--- src/rtl/controller_pkg.sv ---
// Shared constants for the breadboard controller front end: button indices,
// default debounce length and the released level of each button polarity.
package controller_pkg;

    localparam int BTN_LEFT   = 0;
    localparam int BTN_RIGHT  = 1;
    localparam int BTN_UP     = 2;
    localparam int BTN_DOWN   = 3;
    localparam int BTN_ATTACK = 4;
    localparam int BTN_SHIELD = 5;
    localparam int NUM_BTNS   = 6;

    // 10 ms at 100 MHz
    localparam int DEBOUNCE_DEFAULT = 1_000_000;

    localparam logic REL_ACTIVE_LOW  = 1'b1;
    localparam logic REL_ACTIVE_HIGH = 1'b0;

endpackage

--- src/rtl/debounce_channel.sv ---
// One button channel: synchroniser chain into clk, then a stability counter that
// only accepts a new level after DEBOUNCE_CYCLES consecutive differing samples.
module debounce_channel
    import controller_pkg::*;
#(
    parameter int   SYNC_STAGES     = 2,
    parameter int   DEBOUNCE_CYCLES = DEBOUNCE_DEFAULT,
    parameter int   CNT_W           = 20,
    parameter logic RELEASED_LEVEL  = REL_ACTIVE_LOW
) (
    input  logic clk,
    input  logic reset,
    input  logic raw,
    output logic level,
    output logic level_next
);

    localparam logic [CNT_W-1:0] CNT_LAST = CNT_W'(DEBOUNCE_CYCLES - 1);

    logic [SYNC_STAGES-1:0] sync_q;
    logic                   sync_s;
    logic [CNT_W-1:0]       cnt_q, cnt_d;
    logic                   level_q, level_d;

    assign sync_s = sync_q[SYNC_STAGES-1];

    // NOTE: every flop here, sync chain included, is reset to the released level so
    // no phantom press can leak out of reset; state uses <= so all flops update together.
    always_ff @(posedge clk) begin
        if (reset) begin
            sync_q  <= {SYNC_STAGES{RELEASED_LEVEL}};
            cnt_q   <= '0;
            level_q <= RELEASED_LEVEL;
        end else begin
            sync_q  <= {sync_q[SYNC_STAGES-2:0], raw};
            cnt_q   <= cnt_d;
            level_q <= level_d;
        end
    end

    // NOTE: defaults first so every path assigns cnt_d/level_d and no latch is inferred.
    always_comb begin
        cnt_d   = cnt_q;
        level_d = level_q;
        if (sync_s == level_q) begin
            cnt_d = '0;
        end else if (cnt_q == CNT_LAST) begin
            cnt_d   = '0;
            level_d = sync_s;
        end else begin
            cnt_d = cnt_q + 1'b1;
        end
    end

    assign level      = level_q;
    assign level_next = level_d;

endmodule

--- src/rtl/controller_debouncer.sv ---
// Six debounced controller buttons plus registered press strobes for attack/shield.
// Direction outputs stay active-low, attack/shield stay active-high.
module controller_debouncer
    import controller_pkg::*;
#(
    parameter int SYNC_STAGES     = 2,
    parameter int DEBOUNCE_CYCLES = DEBOUNCE_DEFAULT,
    parameter int CNT_W           = 20
) (
    input  logic clk,
    input  logic reset,
    input  logic left_l_raw,
    input  logic right_l_raw,
    input  logic up_l_raw,
    input  logic down_l_raw,
    input  logic attack_raw,
    input  logic shield_raw,
    output logic left_l,
    output logic right_l,
    output logic up_l,
    output logic down_l,
    output logic attack,
    output logic shield,
    output logic attack_pulse,
    output logic shield_pulse
);

    logic [NUM_BTNS-1:0] raw_vec;
    logic [NUM_BTNS-1:0] level;
    logic [NUM_BTNS-1:0] level_next;
    logic                attack_pulse_q;
    logic                shield_pulse_q;
    logic                unused_dir_next;

    assign raw_vec[BTN_LEFT]   = left_l_raw;
    assign raw_vec[BTN_RIGHT]  = right_l_raw;
    assign raw_vec[BTN_UP]     = up_l_raw;
    assign raw_vec[BTN_DOWN]   = down_l_raw;
    assign raw_vec[BTN_ATTACK] = attack_raw;
    assign raw_vec[BTN_SHIELD] = shield_raw;

    for (genvar i = 0; i < NUM_BTNS; i++) begin : g_chan
        debounce_channel #(
            .SYNC_STAGES    (SYNC_STAGES),
            .DEBOUNCE_CYCLES(DEBOUNCE_CYCLES),
            .CNT_W          (CNT_W),
            .RELEASED_LEVEL ((i >= BTN_ATTACK) ? REL_ACTIVE_HIGH : REL_ACTIVE_LOW)
        ) u_chan (
            .clk       (clk),
            .reset     (reset),
            .raw       (raw_vec[i]),
            .level     (level[i]),
            .level_next(level_next[i])
        );
    end

    // Strobes come from the next-state level so they line up with the first cycle
    // the debounced output reads 1, while still being driven straight from a flop.
    always_ff @(posedge clk) begin
        if (reset) begin
            attack_pulse_q <= 1'b0;
            shield_pulse_q <= 1'b0;
        end else begin
            attack_pulse_q <= level_next[BTN_ATTACK] & ~level[BTN_ATTACK];
            shield_pulse_q <= level_next[BTN_SHIELD] & ~level[BTN_SHIELD];
        end
    end

    assign unused_dir_next = ^level_next[BTN_DOWN:BTN_LEFT];

    assign left_l       = level[BTN_LEFT];
    assign right_l      = level[BTN_RIGHT];
    assign up_l         = level[BTN_UP];
    assign down_l       = level[BTN_DOWN];
    assign attack       = level[BTN_ATTACK];
    assign shield       = level[BTN_SHIELD];
    assign attack_pulse = attack_pulse_q;
    assign shield_pulse = shield_pulse_q;

endmodule

--- config.mk ---
export PLATFORM = asap7
export DESIGN_NAME = controller_debouncer
export DESIGN_NICKNAME = d
export VERILOG_FILES = /design/src/rtl/controller_pkg.sv /design/src/rtl/debounce_channel.sv /design/src/rtl/controller_debouncer.sv
export SDC_FILE = /design/constraint.sdc
export NUM_CORES = 1
export LEC_CHECK = 0
export ABC_CLOCK_PERIOD_IN_PS = 507
export BUFFER_PORTS_ARGS = -buffer_cell BUFx2_ASAP7_75t_R
export CAP_MARGIN = 30
export CORE_MARGIN = 1
export CORE_UTILIZATION = 45
export CORNER = TC
export DETAILED_ROUTE_END_ITERATION = 8
export SYNTH_ARGS = -nofsm -noshare
export SYNTH_HDL_FRONTEND = slang
export SYNTH_HIERARCHICAL = 1
export SYNTH_MINIMUM_KEEP_SIZE = 0
export SYNTH_SLANG_ARGS = --single-unit
--- constraint.sdc ---
# times in ps, capacitances in fF
create_clock -name clk -period 507 [get_ports clk]
set_clock_uncertainty 20 [all_clocks]
set_input_delay 25.35 -clock clk [delete_from_list [all_inputs] [get_ports clk]]
set_output_delay 25.35 -clock clk [all_outputs]
set_load 5 [all_outputs]
Yosys cells after proc, flatten, opt, wreduce, memory -nomap -nowiden:

Cells that the tools add are included.
Widths: inputs -> output; s select.

* flip-flop bits (word level): 140
* word-level logic and storage cells: 60

* add/sub/neg operators: 6
* equal/unequal tests: 12
* mux-type cells: 4
* bitwise operators: 8
* reduce and logical (&&, ||, !) cells: 10

Operators by type and width (number)
* $add 20x1->20 const B: 6
* $eq 20x20->1 const B: 6
* $reduce_or 3->1: 6
* $reduce_and 2->1: 4
* $eq 1x1->1: 6
* $not 1->1: 6
* $mux 1: 4
* $and 1x1->1: 2

Longest topological paths before layout:

Gate-level depths: netlist of the first run.

* depth in word-level cells: 4
* depth in mapped cells: 6

By module:

The synthesis of the first run kept the hierarchy.

Modules (own cells, without submodules)
* debounce_channel (g_chan[0].u_chan ...): times used 4, cells each 116, area an instance 16.271 um^2
* debounce_channel (g_chan[4].u_chan ...): times used 2, cells each 102, area an instance 14.697 um^2
* controller_debouncer: times used 1, cells each 9, area an instance 1.021 um^2

Least setup slack after synthesis of the first run:

OpenSTA, ideal clock, no wires.

* path type: register to register
* start point: register g_chan[4].u_chan.cnt_q[0]
* end point: register g_chan[4].u_chan.cnt_q[19]
* library setup time: 14.5 ps
* arrival: 282.0 ps
* required time: 472.5 ps
* slack: 190.4 ps
* cell stages (with the launch flop): 7
* buffers on the path: 1
* clock period less this slack: 316.6 ps
* cell sequence: DFFHQNx1 > OR5x1 > BUFx6f > OR3x2 > OR5x1 > XOR2x2 > AND2x4

* longest elaborated chain between the ends: 2
* elaborated cells between the ends (all ways): 3
* classes of those cells: add/sub: 1; eq/ne: 1; reduce/logical: 1

RTL lines
* start: declaration: line debounce_channel.sv:22 `logic [CNT_W-1:0] cnt_q, cnt_d;`
* start signal: assignment: line debounce_channel.sv:36 `cnt_q <= cnt_d;`
* branches (longest 2 deep; another with $add 20x1->20)

Several ways; the timed one is not identified.
A chain may end at the register's enable or synchronous reset.

Final worst setup path of the first run:

* start point: register g_chan[4].u_chan.cnt_q[16]
* end point: register g_chan[4].u_chan.cnt_q[10]

* longest elaborated chain between the ends: 2

RTL lines
* $eq 20x20->1: line debounce_channel.sv:47 `end else if (cnt_q == CNT_LAST) begin`
* $reduce_or 3->1 (no source line)

Every way passes these cells.

==> summary.md, run 1 <==
| Metric | Value |
|---|---|
| Die Width | 16.5 um |
| Syn-to-layout area delta | 10.6% |
| Overflow after GRT | 0 |
| Max-slew headroom | 46.0% |
| CP Class | reg2reg |
| Peak supply drop | 2.43 mV |
| Worst Hold Depth | 6 |
| Routed Antenna Nets | 0 |
| Peak Freq | 2670 MHz |
| Delay-heaviest family, CP | compound AO/OA/AOI/OAI gates |
| CTS tree | built |
| Gr usage total | 6.60% |
| WL/cell | 1.74 um |
| Buffers and inverters on the worst path | 0 |
| Post-CTS sizing | 0 |
| PD cells | 6690 mW/mm2 |
| Filler Cells Inserted | 1016 |
| Max Root-Sink Buffers | 2 |
| H-tree depth | 4 |
| DRT Wirelength | 1.45 mm |
| Total CTS buffers | 17 |
| Sink Count | 140 |
| Multi-input gate area | 50.7 um2 |
| Hold Path Class | in2reg |
| Clock root buffer | BUFx4 |
| Routability cong. | 0.540 |
| Tot Pwr | 0.704 mW |
| Area of the die | 274 um2 |
| Max cap viols | 0 |
| Vias in the first global route | 5694 |
| Reg2Reg Depth | 5 |
| Antenna diode count | 0 |
| Worst Setup End Kind | flip-flop |
| Hold_sp | attack_raw |
| Final setup TNS | 0 ps |
| Via Count | 5870 |
| Share of cells above drive strength 1 | 30.9% |
| First-pass GRT wire length | 2.49 mm |
| Die Ht | 16.5 um |
| Max-slew violations | 0 |
| Pre-antenna DRT Iters | 3 |
| NumNets Final | 722 |
| RSZ-0062 raised after global routing | false |
| Critical R2R Capture | g_chan[4].u_chan/cnt_q[10] |
| CP max FO | 17 |
| Slowest stage cell, crit path | AOI211x1 |
| R2R Setup Slk | 132 ps |
| Final setup viols | 0 |
| Clock-pin slew on the worst setup and hold paths | 15 ps |
| Post-Syn Area | 95.1 um2 |
| Worst Path Arrival | 429 ps |
| Leakage | 93.8 nW |
| Status | finished clean |
| Endpoints failing hold | 0 |
| Critical path required time | 561 ps |
| Initial Utilization | 45.9% |
| Commonest non-fill, non-tap cell in the layout | DFFHQNx1 |
| Reg area | 40.8 um2 |
| Place WS | 134 ps |
| Design Area, Final | 105 um2 |
| 1st-iter DRT viols | 102 |
| Post-route insts no fill | 833 |
| Crit path depth | 5 |
| Post-CTS Setup Inserts | 0 |
| Mapped Cells | 673 |
| Fin crit share | 73.9% |
| Syn Nets | 681 |
| Post-route DRC violation count | 0 |
| Worst-Skew Late Latency | 83 ps |
| Hold EP | g_chan[4].u_chan/sync_q[0] |
| CP peak stage delay | 85 ps |
| Placed cells | 774 |
| Commonest cells after routing, fill and taps aside | DFFHQNx1 (140), AND3x1 (74), NAND2x1 (70), OR3x1 (50), BUFx2 (46) |
| Worst-margin pin slew | 173 ps |
| Core Rows | 53 |
| Final HPWL from detailed placement | 993 um |
| Fin Hold WS | 10.8 ps |
| Critical path startpoint category | flip-flop |
| Via/cell ratio | 7.05 |
| Largest net degree at the start of global routing | 20 |
| Synth warn | 38 |
| RR Startpoint | g_chan[4].u_chan/cnt_q[16] |
| CP Cell Sequence | NOR2x1, AND5x1, AND5x2, AOI211x1, OA211x2 |
| Avg Inst Size Synth | 0.141 um2 |
| PortBufs | 15 |
| Fin util | 50.8% |
| PnR worst setup slack | 132 ps |
| Min Tclk post-route | 375 ps |
| Dpl cell area | 97.3 um2 |
| Placeable core area | 207 um2 |
| Ports | 16 |
final cells by class:
type,instances,share of cell area (%)
Clock inverter,5,0.416
Multi-Input combinational cell,478,48.2
Sequential cell,140,38.8
Clock buffer,27,5.23
Inverter,35,1.47
Tap cell,106,2.94
Timing Repair Buffer,42,2.91
routing by layer:
layer / track usage [%] / vias to the layer above / wire (um)
M1: - / 2461 / -
M2: 15.1 / 3237 / 635
M3: 13.5 / 152 / 730
M4: 1.86 / 20 / 60
M5: 1.65 / 0 / 19
M6: 0 / 0 / 0
M7: 0 / - / 0
state kept, by name (all words and copies together), names as in the netlist:
name / cells
shield_pulse: 1
g_chan.u_chan/level: 6
attack_pulse: 1
g_chan.u_chan/cnt_q: 120
g_chan.u_chan/sync_q: 12
worst max-delay path by stage:
stage          slack (ps)                  startpoint                         end
2_1_floorplan         190   g_chan[4].u_chan/cnt_q[0]  g_chan[4].u_chan/cnt_q[19]
3_3_place_gp          140  g_chan[4].u_chan/cnt_q[16]  g_chan[4].u_chan/cnt_q[10]
3_5_place_dp          134  g_chan[5].u_chan/cnt_q[16]  g_chan[5].u_chan/cnt_q[10]
4_1_cts               131  g_chan[4].u_chan/cnt_q[16]  g_chan[4].u_chan/cnt_q[10]
5_1_grt               116  g_chan[4].u_chan/cnt_q[16]  g_chan[4].u_chan/cnt_q[10]
6_report              132  g_chan[4].u_chan/cnt_q[16]  g_chan[4].u_chan/cnt_q[10]
worst reg2reg max path, delay by kind of cell (launching register included):
| family | cells | stage delay, ps |
|---|---|---|
| DFF | 1 | 70 |
| AOI/OAI and AO/OA | 2 | 171 |
| and+or+nand+nor | 3 | 106 |
timing repair:
item | in CTS | in global routing
hold buffers | 27 | 0
endpoints found under the hold margin | 24 | 0
setup endpoints to repair | 0 | 0
report_power, final:
| group | internal [mW] | total, mW | switching, mW |
|---|---|---|---|
| clock | 0.229 | 0.360 | 0.131 |
| sequential | 0.330 | 0.331 | 0.00137 |
| combinational | 0.00637 | 0.0122 | 0.00574 |
(Power assumes the default switching activity.)
==> run 2, diff against run 1 <==
ABC_AREA = 1   (was default)
ABC_CLOCK_PERIOD_IN_PS = 330   (was 507)
clock period = 330 ps   (was 507 ps; I/O delays follow)
==> summary.md, run 2 <==
| Metric | Value |
|---|---|
| PD cells | 7910 mW/mm2 |
| Place WS | 42.5 ps |
| Max cap viols | 0 |
| Hold Path Class | in2reg |
| M4 routed WL | 47 um |
| Ports | 16 |
| Die Width | 18.7 um |
| Via Count | 6678 |
| Post-route insts no fill | 1149 |
| Via/cell ratio | 5.81 |
| Die Ht | 18.7 um |
| Cell repeated most along the worst path | NOR2x2 |
| Placeable core area | 274 um2 |
| DRT Wirelength | 1.64 mm |
| Post-CTS sizing | 0 |
| Routed M2 length | 766 um |
| WL/cell | 1.43 um |
| Avg Inst Size Synth | 0.132 um2 |
| Final HPWL from detailed placement | 1.26 mm |
| Overflow after GRT | 0 |
| First-pass GRT wire length | 2.90 mm |
| Critical path required time | 381 ps |
| Sink Count | 140 |
| Endpoints failing hold | 0 |
| M3 wire len | 799 um |
| Initial Utilization | 45.8% |
| CTS tree | built |
| Final setup TNS | 0 ps |
| Fin crit share | 87.1% |
| Total CTS buffers | 17 |
| Syn Nets | 956 |
| Filler Cells Inserted | 1443 |
| CP peak stage delay | 67 ps |
| Worst-Skew Late Latency | 87 ps |
| Slowest stage cell, crit path | DFFHQNx1 |
| Syn-to-layout area delta | 10.0% |
| Worst Path Arrival | 338 ps |
| Max FFs per register | 120 |
| CP Class | reg2reg |
| Peak Freq | 3480 MHz |
| Commonest non-fill, non-tap cell in the layout | NOR2x1 |
| Pre-antenna DRT Iters | 5 |
| Worst-margin pin slew | 90.7 ps |
| Commonest cells after routing, fill and taps aside | NOR2x1 (160), DFFHQNx1 (140), INVx1 (138), NAND2x1 (100), NOR2x2 (64) |
| 1st-iter DRT viols | 84 |
| Post-route DRC violation count | 0 |
| Leakage | 114 nW |
| Placed cells | 1085 |
| Mapped Cells | 948 |
| Peak supply drop | 3.43 mV |
| Gr usage total | 6.29% |
| Status | finished clean |
| R2R Setup Slk | 43 ps |
| Post-Syn Area | 125 um2 |
| Critical path startpoint category | flip-flop |
| Routability cong. | 0.513 |
| Largest net degree at the start of global routing | 21 |
| Final setup viols | 0 |
| Min Tclk post-route | 287 ps |
| Worst Setup End Kind | flip-flop |
| Core Rows | 61 |
| PortBufs | 15 |
| Tot Pwr | 1.09 mW |
| Synth warn | 38 |
| Area of the die | 349 um2 |
| Buffers and inverters on the worst path | 1 |
| Max-slew headroom | 71.7% |
| Share of cells above drive strength 1 | 29.3% |
| Routed Antenna Nets | 0 |
| Delay-heaviest family, CP | simple AND/OR/NAND/NOR gates |
| Fin util | 50.4% |
| CP max FO | 8 |
| RSZ-0062 raised after global routing | false |
| H-tree depth | 4 |
| Reg area | 40.8 um2 |
| Antenna diode count | 0 |
| PnR worst setup slack | 42.6 ps |
| Max Root-Sink Buffers | 2 |
| Max-slew violations | 0 |
| CP Cell Sequence | NOR2x2, NAND2x2, NOR2x2, NAND2x1, OAI21x1, BUFx6f, AOI21x1 |
| NumNets Final | 1022 |
| Multi-input gate area | 74.5 um2 |
| Vias in the first global route | 6598 |
| Clock root buffer | BUFx4 |
| Clock-pin slew on the worst setup and hold paths | 16 ps |
| Top reg by flops | g_chan.u_chan/cnt_q |
-- run 2: layout make-up --
cell class / count / share of cell area, %
clock buffers: 21 / 3.48
clock inverters: 11 / 1.10
inverters: 156 / 5.18
well taps: 122 / 2.58
multi-input cells: 632 / 54.0
flip-flops and latches: 140 / 29.6
repair buffers: 67 / 4.05
-- run 2: path summary, 6_finish.rpt --
kind / startpoint / cells past startpoint / end
worst min register to register: g_chan[1].u_chan/sync_q[0] / 1 / g_chan[1].u_chan/sync_q[1]
worst max register to register: g_chan[1].u_chan/cnt_q[0] / 7 / g_chan[1].u_chan/cnt_q[19]
worst min-delay path: down_l_raw / 6 / g_chan[3].u_chan/sync_q[0]
worst max-delay path: g_chan[1].u_chan/cnt_q[0] / 7 / g_chan[1].u_chan/cnt_q[19]
-- run 2: metrics by stage --
stage	instance area, um2	hold WS [ps]
floorplan	125	-8.79
global placement	129	17.9
detailed placement	129	17.7
CTS	138	0.664
global route	138	0.495
finish	138	2.26
-- run 2: worst min-delay path, stage by stage --
cell   delay (ps)
BUFx2          15
BUFx2          17
BUFx2          17
BUFx2          17
OR2x2          21
BUFx2          17
-- run 2: routing by layer --
layer  GRT usage (%)  share of wire [%]
M4              1.46                2.9
M6                 0                  0
M5              1.86                1.9
M3              12.4                 49
M2              15.0                 47
M7                 0                  0
-- run 2: repair_timing --
item                                   in CTS  in global routing
hold buffers                               32                  0
setup buffers                               0                  0
endpoints found under the hold margin      20                  0
-- run 2: where the power goes --
part	switching [mW]	total, mW	leakage [nW]	internal, mW
sequential	0.00203	0.507	30.6	0.505
combinational	0.0147	0.0269	74.8	0.0122
clock	0.229	0.557	8.67	0.327
